$ cat config.mk
export PLATFORM = asap7
export DESIGN_NAME = shift_unit
export DESIGN_NICKNAME = d
export VERILOG_FILES = /design/src/rtl/shift_unit_pkg.sv /design/src/rtl/shift_step.sv /design/src/rtl/shift_unit.sv
export SDC_FILE = /design/constraint.sdc
export NUM_CORES = 1
export LEC_CHECK = 0
export BUFFER_PORTS_ARGS = -buffer_cell BUFx2_ASAP7_75t_R
export CORE_ASPECT_RATIO = 0.6
export CORE_UTILIZATION = 50
export CORNER = BC
export CTS_CLUSTER_DIAMETER = 20
export DETAILED_ROUTE_END_ITERATION = 10
export PLACE_DENSITY = 0.8
export REMOVE_ABC_BUFFERS = 1
export SKIP_CTS_REPAIR_TIMING = 1
export SLEW_MARGIN = 5
export SYNTH_ARGS = -nofsm -noshare
export SYNTH_HDL_FRONTEND = slang
export SYNTH_SLANG_ARGS = --single-unit
$ cat constraint.sdc
# times in ps, capacitances in fF
create_clock -name clk -period 170 [get_ports clk]
set_input_delay 0 -clock clk [delete_from_list [all_inputs] [get_ports clk]]
set_output_delay 0 -clock clk [all_outputs]
set_load 2 [all_outputs]
$ cat src/rtl/shift_unit_pkg.sv
// Shared encodings and widths for the multicycle shifter.
// Optional rotate-right support is enabled by defining SHIFT_UNIT_ROTR_EN.
package shift_unit_pkg;

  localparam int unsigned DATA_W  = 32;
  localparam int unsigned SHAMT_W = 5;
  localparam int unsigned OP_W    = 3;

  typedef enum logic [OP_W-1:0] {
    OP_NOP  = 3'b000,
    OP_LOAD = 3'b001,
    OP_SLL  = 3'b010,
    OP_SRL  = 3'b011,
    OP_SRA  = 3'b100,
    OP_ROTR = 3'b101
  } op_e;

  typedef enum logic [1:0] {
    IDLE  = 2'd0,
    SHIFT = 2'd1,
    DONE  = 2'd2
  } state_e;

  // Codes that are accepted from IDLE; everything else behaves as NOP.
  function automatic logic op_valid(input logic [OP_W-1:0] op);
    case (op)
      OP_LOAD, OP_SLL, OP_SRL, OP_SRA: return 1'b1;
`ifdef SHIFT_UNIT_ROTR_EN
      OP_ROTR: return 1'b1;
`endif
      default: return 1'b0;
    endcase
  endfunction

endpackage

$ cat src/rtl/shift_step.sv
// Single-position shift of a data word by the latched operation.
// Rotate right exists only when SHIFT_UNIT_ROTR_EN is defined.
module shift_step
  import shift_unit_pkg::*;
(
  input  op_e               op_i,
  input  logic [DATA_W-1:0] data_i,
  output logic [DATA_W-1:0] data_o
);

  always_comb begin
    data_o = data_i;
    case (op_i)
      OP_SLL:  data_o = {data_i[DATA_W-2:0], 1'b0};
      OP_SRL:  data_o = {1'b0, data_i[DATA_W-1:1]};
      OP_SRA:  data_o = {data_i[DATA_W-1], data_i[DATA_W-1:1]};
`ifdef SHIFT_UNIT_ROTR_EN
      OP_ROTR: data_o = {data_i[0], data_i[DATA_W-1:1]};
`endif
      default: data_o = data_i;
    endcase
  end

endmodule

$ cat src/rtl/shift_unit.sv
// Multicycle shifter: loads an operand, then shifts one bit per clock until the count expires.
// Define SHIFT_UNIT_ROTR_EN to accept op 3'b101 as rotate right.
module shift_unit
  import shift_unit_pkg::*;
(
  input  logic                clk,
  input  logic                reset,
  input  logic                start,
  input  logic [OP_W-1:0]     op,
  input  logic [SHAMT_W-1:0]  shamt,
  input  logic [DATA_W-1:0]   data_in,
  output logic [DATA_W-1:0]   data_out,
  output logic                busy,
  output logic                done
);

  state_e              state_q;
  op_e                 op_q;
  logic [SHAMT_W-1:0]  cnt_q;
  logic [DATA_W-1:0]   data_q;
  logic [DATA_W-1:0]   data_d;
  logic                busy_q;
  logic                done_q;

  shift_step u_step (
    .op_i   (op_q),
    .data_i (data_q),
    .data_o (data_d)
  );

  // Control FSM, counter and shift register; busy/done are registered with the state.
  always_ff @(posedge clk or negedge reset) begin
    if (!reset) begin
      state_q <= IDLE;
      op_q    <= OP_NOP;
      cnt_q   <= '0;
      data_q  <= '0;
      busy_q  <= 1'b0;
      done_q  <= 1'b0;
    end else begin
      case (state_q)
        IDLE: begin
          if (start && op_valid(op)) begin
            data_q <= data_in;
            cnt_q  <= shamt;
            op_q   <= op_e'(op);
            busy_q <= 1'b1;
            if (op == OP_LOAD || shamt == '0) begin
              state_q <= DONE;
              done_q  <= 1'b1;
            end else begin
              state_q <= SHIFT;
            end
          end
        end
        SHIFT: begin
          data_q <= data_d;
          cnt_q  <= cnt_q - SHAMT_W'(1);
          if (cnt_q == SHAMT_W'(1)) begin
            state_q <= DONE;
            done_q  <= 1'b1;
          end
        end
        DONE: begin
          state_q <= IDLE;
          busy_q  <= 1'b0;
          done_q  <= 1'b0;
        end
        default: begin
          state_q <= IDLE;
          busy_q  <= 1'b0;
          done_q  <= 1'b0;
        end
      endcase
    end
  end

  assign data_out = data_q;
  assign busy     = busy_q;
  assign done     = done_q;

endmodule

Word level (Yosys, flattened, before mapping)
Cells that the tools add are included.
- register bits after elaboration: 44
- bits of input ports: 43
- word-level logic and storage cells: 54
- output and inout port bits: 34
- $add $sub $neg: 1
- equal/unequal tests: 15
- bitwise logic cells: 1
- muxes and demuxes: 17
- reduce and logical (&&, ||, !) cells: 13
- operators with widths (cell ; number):
    $pmux W32 S3 ; 1
    $pmux W32 S2 ; 1
    $mux W32 ; 1
    $eq A3 B2 Y1 const B ; 4
    $pmux W5 S2 ; 1
    $ne A2 B2 Y1 const B ; 4
    $reduce_and A2 Y1 ; 4
    $eq A3 B3 Y1 const B ; 2
    $mux W1 ; 6
    $mux W2 ; 3
    $reduce_and A3 Y1 ; 2
    $eq A5 B1 Y1 const B ; 1
    $logic_not A5 Y1 ; 1
    $mux W5 ; 1
    $sub A5 B1 Y5 const B ; 1
    $ne A4 B1 Y1 const B ; 1
    $pmux W1 S2 ; 2
    $pmux W2 S2 ; 1
    $reduce_and A4 Y1 ; 1
    $reduce_or A4 Y1 ; 1
    $eq A3 B1 Y1 const B ; 1
    $ne A3 B1 Y1 const B ; 1
    $eq A2 B1 Y1 const B ; 1
    $logic_not A2 Y1 ; 1
    other kinds (4) ; 4

Logic depth before layout (Yosys ltp)
Gate-level depths: netlist (run 1).
- depth in word-level cells: 7
- mapped depth: 8
- mapped depth without buffers: 5

Hierarchy
From an unflattened synthesis (run 1), not the netlist that was laid out.
- cells, all modules: 511
- area total of the unflattened synthesis: 62.242 µm²
- modules (own cells, without submodules) (module ; area each (µm²) ; cells each ; sequential area each (µm²) ; times used):
    shift_unit ; 37.616 ; 290 ; 16.680 ; 1
    shift_step ; 24.626 ; 221 ; 0.000 ; 1

Worst setup path after synthesis (run 1)
Ideal clock, no wire load.
- kind: register -> register
- start point: reg op_q[1]
- end point: reg data_q[1] (netlist: data_out[1])
- data required time: 155.4 ps
- buffers on the path: 2
- library setup time: 14.6 ps
- period minus slack after synthesis: 184.6 ps
- cell stages (with the launch flop): 8
- data arrival time: 170.0 ps
- path slack: -14.6 ps
- path through: DFFASRHQNx1 > INVx2 > OR3x2 > AO221x1 > BUFx6f > BUFx4f > NAND2x1 > OA21x2
- longest elaborated chain between the ends: 3
- elaborated cells on any way between the ends: 7
- ends and longest elaborated chain (item ; line ; RTL):
    start, declared ; shift_unit.sv:18 ; op_e op_q;
    start signal, assigned ; shift_unit.sv:46 ; op_q <= op_e'(op);
    $eq A3 B3 Y1 / $eq A3 B2 Y1 (equally long branches) ; shift_step.sv:13 ; case (op_i)
    $pmux W32 S3 / $ne A4 B1 Y1 (equally long branches) ; - ;
    $pmux W32 S2 / $reduce_and A3 Y1 (equally long branches) ; - ;
    end signal, assigned ; shift_unit.sv:44 ; data_q <= data_in;
    end signal, assigned ; shift_unit.sv:57 ; data_q <= data_d;
    end, declared ; shift_unit.sv:20 ; logic [DATA_W-1:0] data_q;
Parallel ways exist; a longest one is shown, timed or not.
A chain may end at the register's enable or synchronous reset.

Final worst setup path (run 1)
- start point: reg op_q[2]
- end point: reg data_q[27] (netlist: data_out[27])
Same word-level chain as after synthesis.

==> reports/results.tsv, run 1 <==
metric	value	unit
Num CTS Buffers	5	
Setup Skew	3.175	ps
Post-layout nets	589	
reg-to-reg slack, setup	-20	ps
Finished Layout Cells	596	
max-slew violations	0	
clock tree root buffer cell	BUFx4	
Ports	77	
share of layout cells above drive strength 1	0.5201	
violated checks	setup timing	
Max-Cap Viols	0	
initial core utilization	0.5255	
Detailed Routing Iterations Pass 1	3	
Worst Setup EP	data_out[27]	
Die ar.	124.8	um^2
vias in the first global route	3128	
reg2reg path depth	5	
crit path from	op_q[2]	
CP Depth	5	
post-synth cell types	30	
fraction of the mapped netlist area in adder cells	0	
CP delay by family, top	compound AO/OA/AOI/OAI gates	
Post-Syn Instances	322	
# fillers	408	
reg2reg end	data_out[27]	
Antenna Nets Post-Route	0	
post-synthesis sequential area ratio	0.4013	
worst path arrival time	230	ps
status	finished with violations	
Die W	13.77	um
drt via density	6.730	
CP max-delay cell	DFFASRHQNx1	
GRT Total Usage	0.09570	
syn avg cell area	0.1291	um^2
xor and xnor area share after synthesis	0	
CP max stage delay	52	ps
I/O Buffers	76	
compound-cell area share of the yosys netlist	0.3637	
DPL Wire Length	704.7	um
clk buf depth	2	
post-route M2 wirelength	387	um
Simple-Gate Fraction of Synth Area	0.1298	
final wirelength	1080	um
Slew @ Worst Pin	150.2	ps
Clock Sinks	44	
largest family of logic cells by synthesized area	compound AO/OA/AOI/OAI gates	
leakage power	32.16	nW
area of the multi-input gates	20.78	um^2
synthesized area	41.57	um^2
hold crit path type	in2async	
Final Critical Period	190.2	ps
CTS tree	done	
slew margin rel.	0.5306	
PwrDens	57630	mW/mm^2
Worst setup EP type	register	
r2r startpoint	op_q[2]	
cell row count	25	
CTS H-tree depth	2	
# DRC	0	
final setup violation count	31	
data required time of the worst path	210	ps
most frequent cells in the layout	164 x BUFx2, 72 x AO21x1, 44 x DFFASRHQNx1, 44 x TIEHIx1, 42 x INVx1	
Layout area overhead	43.53	%
Clk pin slew, worst setup/hold paths	19	ps
crit path max fanout	25	
GPL Wtd Cong	0.5531	
commonest non-fill, non-tap cell in the layout	BUFx2	
crit path buf inv count	1	
Max VDD drop	14090	uV
M3 routed WL	488	um
Antenna Diode Count	0	
final hold vios	0	
fmax	5259	MHz
total core area	79.10	um^2
critical setup path kind	reg2reg	
first-pass GRT wire length	1505	um
Sequential cell area	16.68	um^2
critical-path cell list	OR3x2, AO221x2, BUFx10, AO21x1, OA21x2	
Worst-Skew Late Latency	44	ps
Die Ht	9.063	um
RSZ-0062 raised after global routing	yes	
Critical Path Start Type	register	
grt ovf	0	
Post-Place Cells	490	
Initial DRC Count	117	
largest net degree at the start of global routing	45	
WL M4	157	um
Via Count	4011	
Yosys warning count	1	
slack of the critical path	-20.16	ps
part of the cycle the worst path needs	1.119	
post-synthesis register bit count	44	
Avg WL per Cell	1.812	um
Power, Total	3.438	mW
[registers in the layout, indices dropped and copies added (netlist names)]
signal / count
busy: 1
cnt_q: 5
data_out: 32
done: 1
op_q: 3
state_q: 2
[routing by layer]
metal | global-route usage | up-vias | share of wire
M7 | 0 | - | 0
M6 | 0 | 0 | 0
M5 | 0.04007 | 0 | 0.043
M4 | 0.03074 | 44 | 0.15
M3 | 0.1636 | 378 | 0.45
M2 | 0.2359 | 2076 | 0.36
M1 | - | 1513 | -
[cells in the mapped netlist]
cell type    instances  area [um^2]
OR3x1                3       0.2624
AND5x1               1       0.1166
AOI22x1              1       0.1458
NOR2x1               4       0.3499
OR5x1                1       0.1166
AO22x1               1       0.1312
NAND3x2              1       0.2916
OR3x2                2       0.2041
AO32x1               3       0.3499
AOI211x1             1       0.1750
BUFx3                1      0.08748
AND2x2               3       0.2624
TIEHIx1              1      0.04374
OAI21x1              3       0.3499
AO21x1              72        6.299
AND3x1               7       0.6124
AOI221x1             1       0.2041
INVx1               43        1.881
DFFASRHQNx1         44        16.68
AO221x1              1       0.1458
OA21x2              34        3.470
NAND2x1             34        2.974
AOI21x1              3       0.3499
BUFx6f               4       0.5832
INVx2                2       0.1166
BUFx4f               2       0.2333
BUFx2               16        1.166
OA211x2             30        3.499
AND4x1               2       0.2041
BUFx12f              1       0.2624
[cell families after synthesis]
kind of cell    count (synthesis)
flops                          44
simple gates                   58
buf+inv                        69
other cells                     1
compound gates                150
[how the worst min path moves through the flow]
stage | slack [ps] | endpoint | cells past startpoint | start
after floorplan | -17 | busy | 0 | reset
after global placement | 17 | data_out[0] | 3 | data_in[0]
after detailed placement | 17 | data_out[0] | 3 | data_in[0]
final | 4 | data_out[2] | 3 | reset
after CTS | -31 | data_out[0] | 3 | data_in[0]
after global routing | 3 | data_out[31] | 5 | data_in[31]
[stage by stage]
step / hold slack (ps) / instance area [um^2] / setup slack (ps) / utilization / setup TNS, ps
5_1_grt: 3.093 / 59.66 / -21.50 / 0.7543 / -598.5
2_1_floorplan: -16.90 / 41.12 / -166.7 / - / -5000
3_3_place_gp: 17.26 / 50.55 / -9.759 / 0.6391 / -260.7
6_report: 3.797 / 59.66 / -20.16 / 0.7543 / -545.2
3_5_place_dp: 17.13 / 50.55 / -12.21 / 0.6391 / -326.4
4_1_cts: -30.95 / 51.37 / -16.49 / 0.6494 / -441.3
[worst min-delay path, stage by stage]
cell,delay [ps]
BUFx2,10
BUFx2,11
BUFx2,52
[report_power, final]
group          switching [mW]  internal (mW)
clock                   0.129          0.118
sequential              0.162          0.713
combinational            1.08           1.23
total                    1.37           2.07
[layout make-up]
class | instances | share of cell area
clock buffer | 7 | 0.01369
inverter | 45 | 0.03372
multi-input combinational | 208 | 0.3482
sequential | 44 | 0.2796
tap | 50 | 0.02444
tie | 44 | 0.03226
timing repair buffer | 198 | 0.2681
Power figures use the tool's default switching activity.
==> inputs of run 2 (changes only) <==
Settings changed: CORE_MARGIN from default to 1.5, CORE_UTILIZATION 50 to 53, PLACE_DENSITY 0.8 to 0.81, SYNTH_HIERARCHICAL from default to 1, SYNTH_MINIMUM_KEEP_SIZE from default to 0.
==> run 2 against run 1 <==
  * The run still ends with setup timing unresolved
  * First-iteration DRC count rose by 45%
  * Clock power increased by 29%
  * Non-clock buffer count increased by 35
  * Area after synthesis grew 50%
  * Power up 73%
  * Clock skew down 0.89 ps
  * Global-route usage grew 0.13 points
  * Critical endpoint is now data_out[30]
==> reports/results.tsv, run 2 <==
metric	value	unit
Setup Skew	2.283	ps
Post-Syn Instances	511	
crit path max fanout	18	
CTS H-tree depth	2	
Sequential Power Share	0.139	
first-pass GRT wire length	2458	um
Simple-Gate Fraction of Synth Area	0.1703	
# fillers	564	
DPL Wire Length	1115	um
data required time of the worst path	201	ps
Die W	16.99	um
Max-Cap Viols	0	
post-layout util	0.7305	
Avg WL per Cell	2.092	um
area share of the leading cell type in the synthesized netlist	0.2680	
Initial DRC Count	170	
GRT Total Usage	0.09703	
I/O Buffers	76	
slack of the critical path	-32.75	ps
Post-synth top flop	DFFASRHQNx1	
Worst-Skew Late Latency	43	ps
vias in the first global route	5060	
synthesized area	62.24	um^2
part of the cycle the worst path needs	1.193	
Ports	77	
drt via density	7.528	
WL M4	247	um
Sw Pwr	2.421	mW
total core area	112.8	um^2
Sequential cell area	16.68	um^2
commonest non-fill, non-tap cell in the layout	BUFx2	
Final Critical Period	202.8	ps
critical setup path kind	reg2reg	
GPL Wtd Cong	0.5992	
violated checks	setup timing	
final instance area	82.44	um^2
clock tree root buffer cell	BUFx4	
Clock power frac	0.053	
Die Ht	11.39	um
post-synthesis register bit count	44	
xor and xnor area share after synthesis	0	
Num CTS Buffers	5	
Clock Sinks	44	
most common cell in the netlist	AO21x1	
Synth top cells by count	105 x AO21x1, 95 x OA21x2, 50 x INVx1	
Post-layout nets	785	
Critical Path Start Type	register	
Clk pin slew, worst setup/hold paths	20	ps
Synth area leader	DFFASRHQNx1	
fmax	4932	MHz
Slew @ Worst Pin	143.9	ps
Via Count	6045	
fraction of the mapped netlist area in adder cells	0	
hold crit path type	in2reg	
Antenna Nets Post-Route	0	
share of layout cells above drive strength 1	0.5599	
Max VDD drop	21400	uV
clk buf depth	2	
final wirelength	1680	um
post-synth cell types	32	
compound-cell area share of the yosys netlist	0.4512	
initial core utilization	0.5516	
placed cell area	73.88	um^2
Largest register FFs	32	
Area contributors post-synth	DFFASRHQNx1 27%, OA21x2 16%, AO21x1 15%	
CTS tree	done	
leakage power	46.10	nW
Int Pwr	3.529	mW
slew margin rel.	0.5504	
M3 routed WL	787	um
Detailed Routing Iterations Pass 1	4	
Die ar.	193.6	um^2
largest family of logic cells by synthesized area	compound AO/OA/AOI/OAI gates	
RSZ-0062 raised after global routing	yes	
status	finished with violations	
largest net degree at the start of global routing	45	
final hold vios	0	
Yosys warning count	33	
final setup violation count	32	
cell row count	30	
post-synthesis sequential area ratio	0.2680	
# DRC	0	
PwrDens	72180	mW/mm^2
grt ovf	0	
Net Sw Frac	0.4069	
worst path arrival time	234	ps
Top Layer Used	M5	
Synth async-reset ratio	1.000	
max-slew violations	0	
syn avg cell area	0.1218	um^2
Worst setup EP type	register	
most frequent cells in the layout	163 x BUFx2, 105 x AO21x1, 95 x OA21x2, 46 x INVx1	
area of the multi-input gates	38.77	um^2
Antenna Diode Count	0	
post-route M2 wirelength	591	um
Layout area overhead	32.44	%
Combinational Power Share	0.808	
-- run 2: logic make-up after synthesis --
logic type             count (synthesis)
buffers and inverters                103
AOI/OAI and AO/OA                    245
DFF                                   44
other                                  1
and+or+nand+nor                      118
-- run 2: area by class of cell --
type | instances | share of cell area
tie cells | 44 | 0.02335
clock buffers | 8 | 0.01397
well taps | 60 | 0.02122
multi-input cells | 363 | 0.4703
flip-flops and latches | 44 | 0.2023
inverters | 51 | 0.02812
repair buffers | 233 | 0.2407
-- run 2: path summary, 6_finish.rpt --
path	endpoint	cells after the start	startpoint	slack, ps
worst max-delay path	data_out[30]	8	op_q[0]	-33
worst min-delay path	op_q[0]	4	op[0]	3
worst max register to register	data_out[30]	8	op_q[0]	-33
worst min register to register	cnt_q[4]	1	cnt_q[4]	39
max in group asynchronous	cnt_q[4]	4	reset	107
min in group asynchronous	data_out[12]	3	reset	5
-- run 2: layer usage --
metal  up-vias  global-route usage
M6           0                   0
M4          68             0.02999
M7           -                   0
M3         586              0.1860
M5           0             0.01757
M2        3146              0.2375
M1        2245                   -
-- run 2: power by group through the flow --
stage	logic, mW	clock network, mW	registers (mW)
6_report	4.81	0.318	0.827
5_1_grt	4.96	0.327	0.836
3_5_place_dp	4.61	0	0.835
3_3_place_gp	4.54	0	0.832
4_1_cts	4.62	0.318	0.821
2_1_floorplan	3.43	0	0.889
-- run 2: critical path, stage by stage, from the launching register on --
cell	delay (ps)
DFFASRHQNx1	51
INVx3	21
BUFx6f	22
OR2x2	18
OA21x2	16
OA221x2	15
AND3x1	18
AO21x1	12
OA21x2	15
-- run 2: through the flow --
step,setup TNS (ps),worst slack [ps],cells,hold slack (ps),power [mW]
floorplan,-9063,-235.7,502,-16.90,4.315
global placement,-1079,-36.12,704,16.75,5.373
detailed placement,-1125,-38.65,704,17.55,5.444
CTS,-1215,-41.86,712,-31.14,5.761
global route,-1072,-35.93,803,2.196,6.120
finish,-966.3,-32.75,803,2.903,5.950
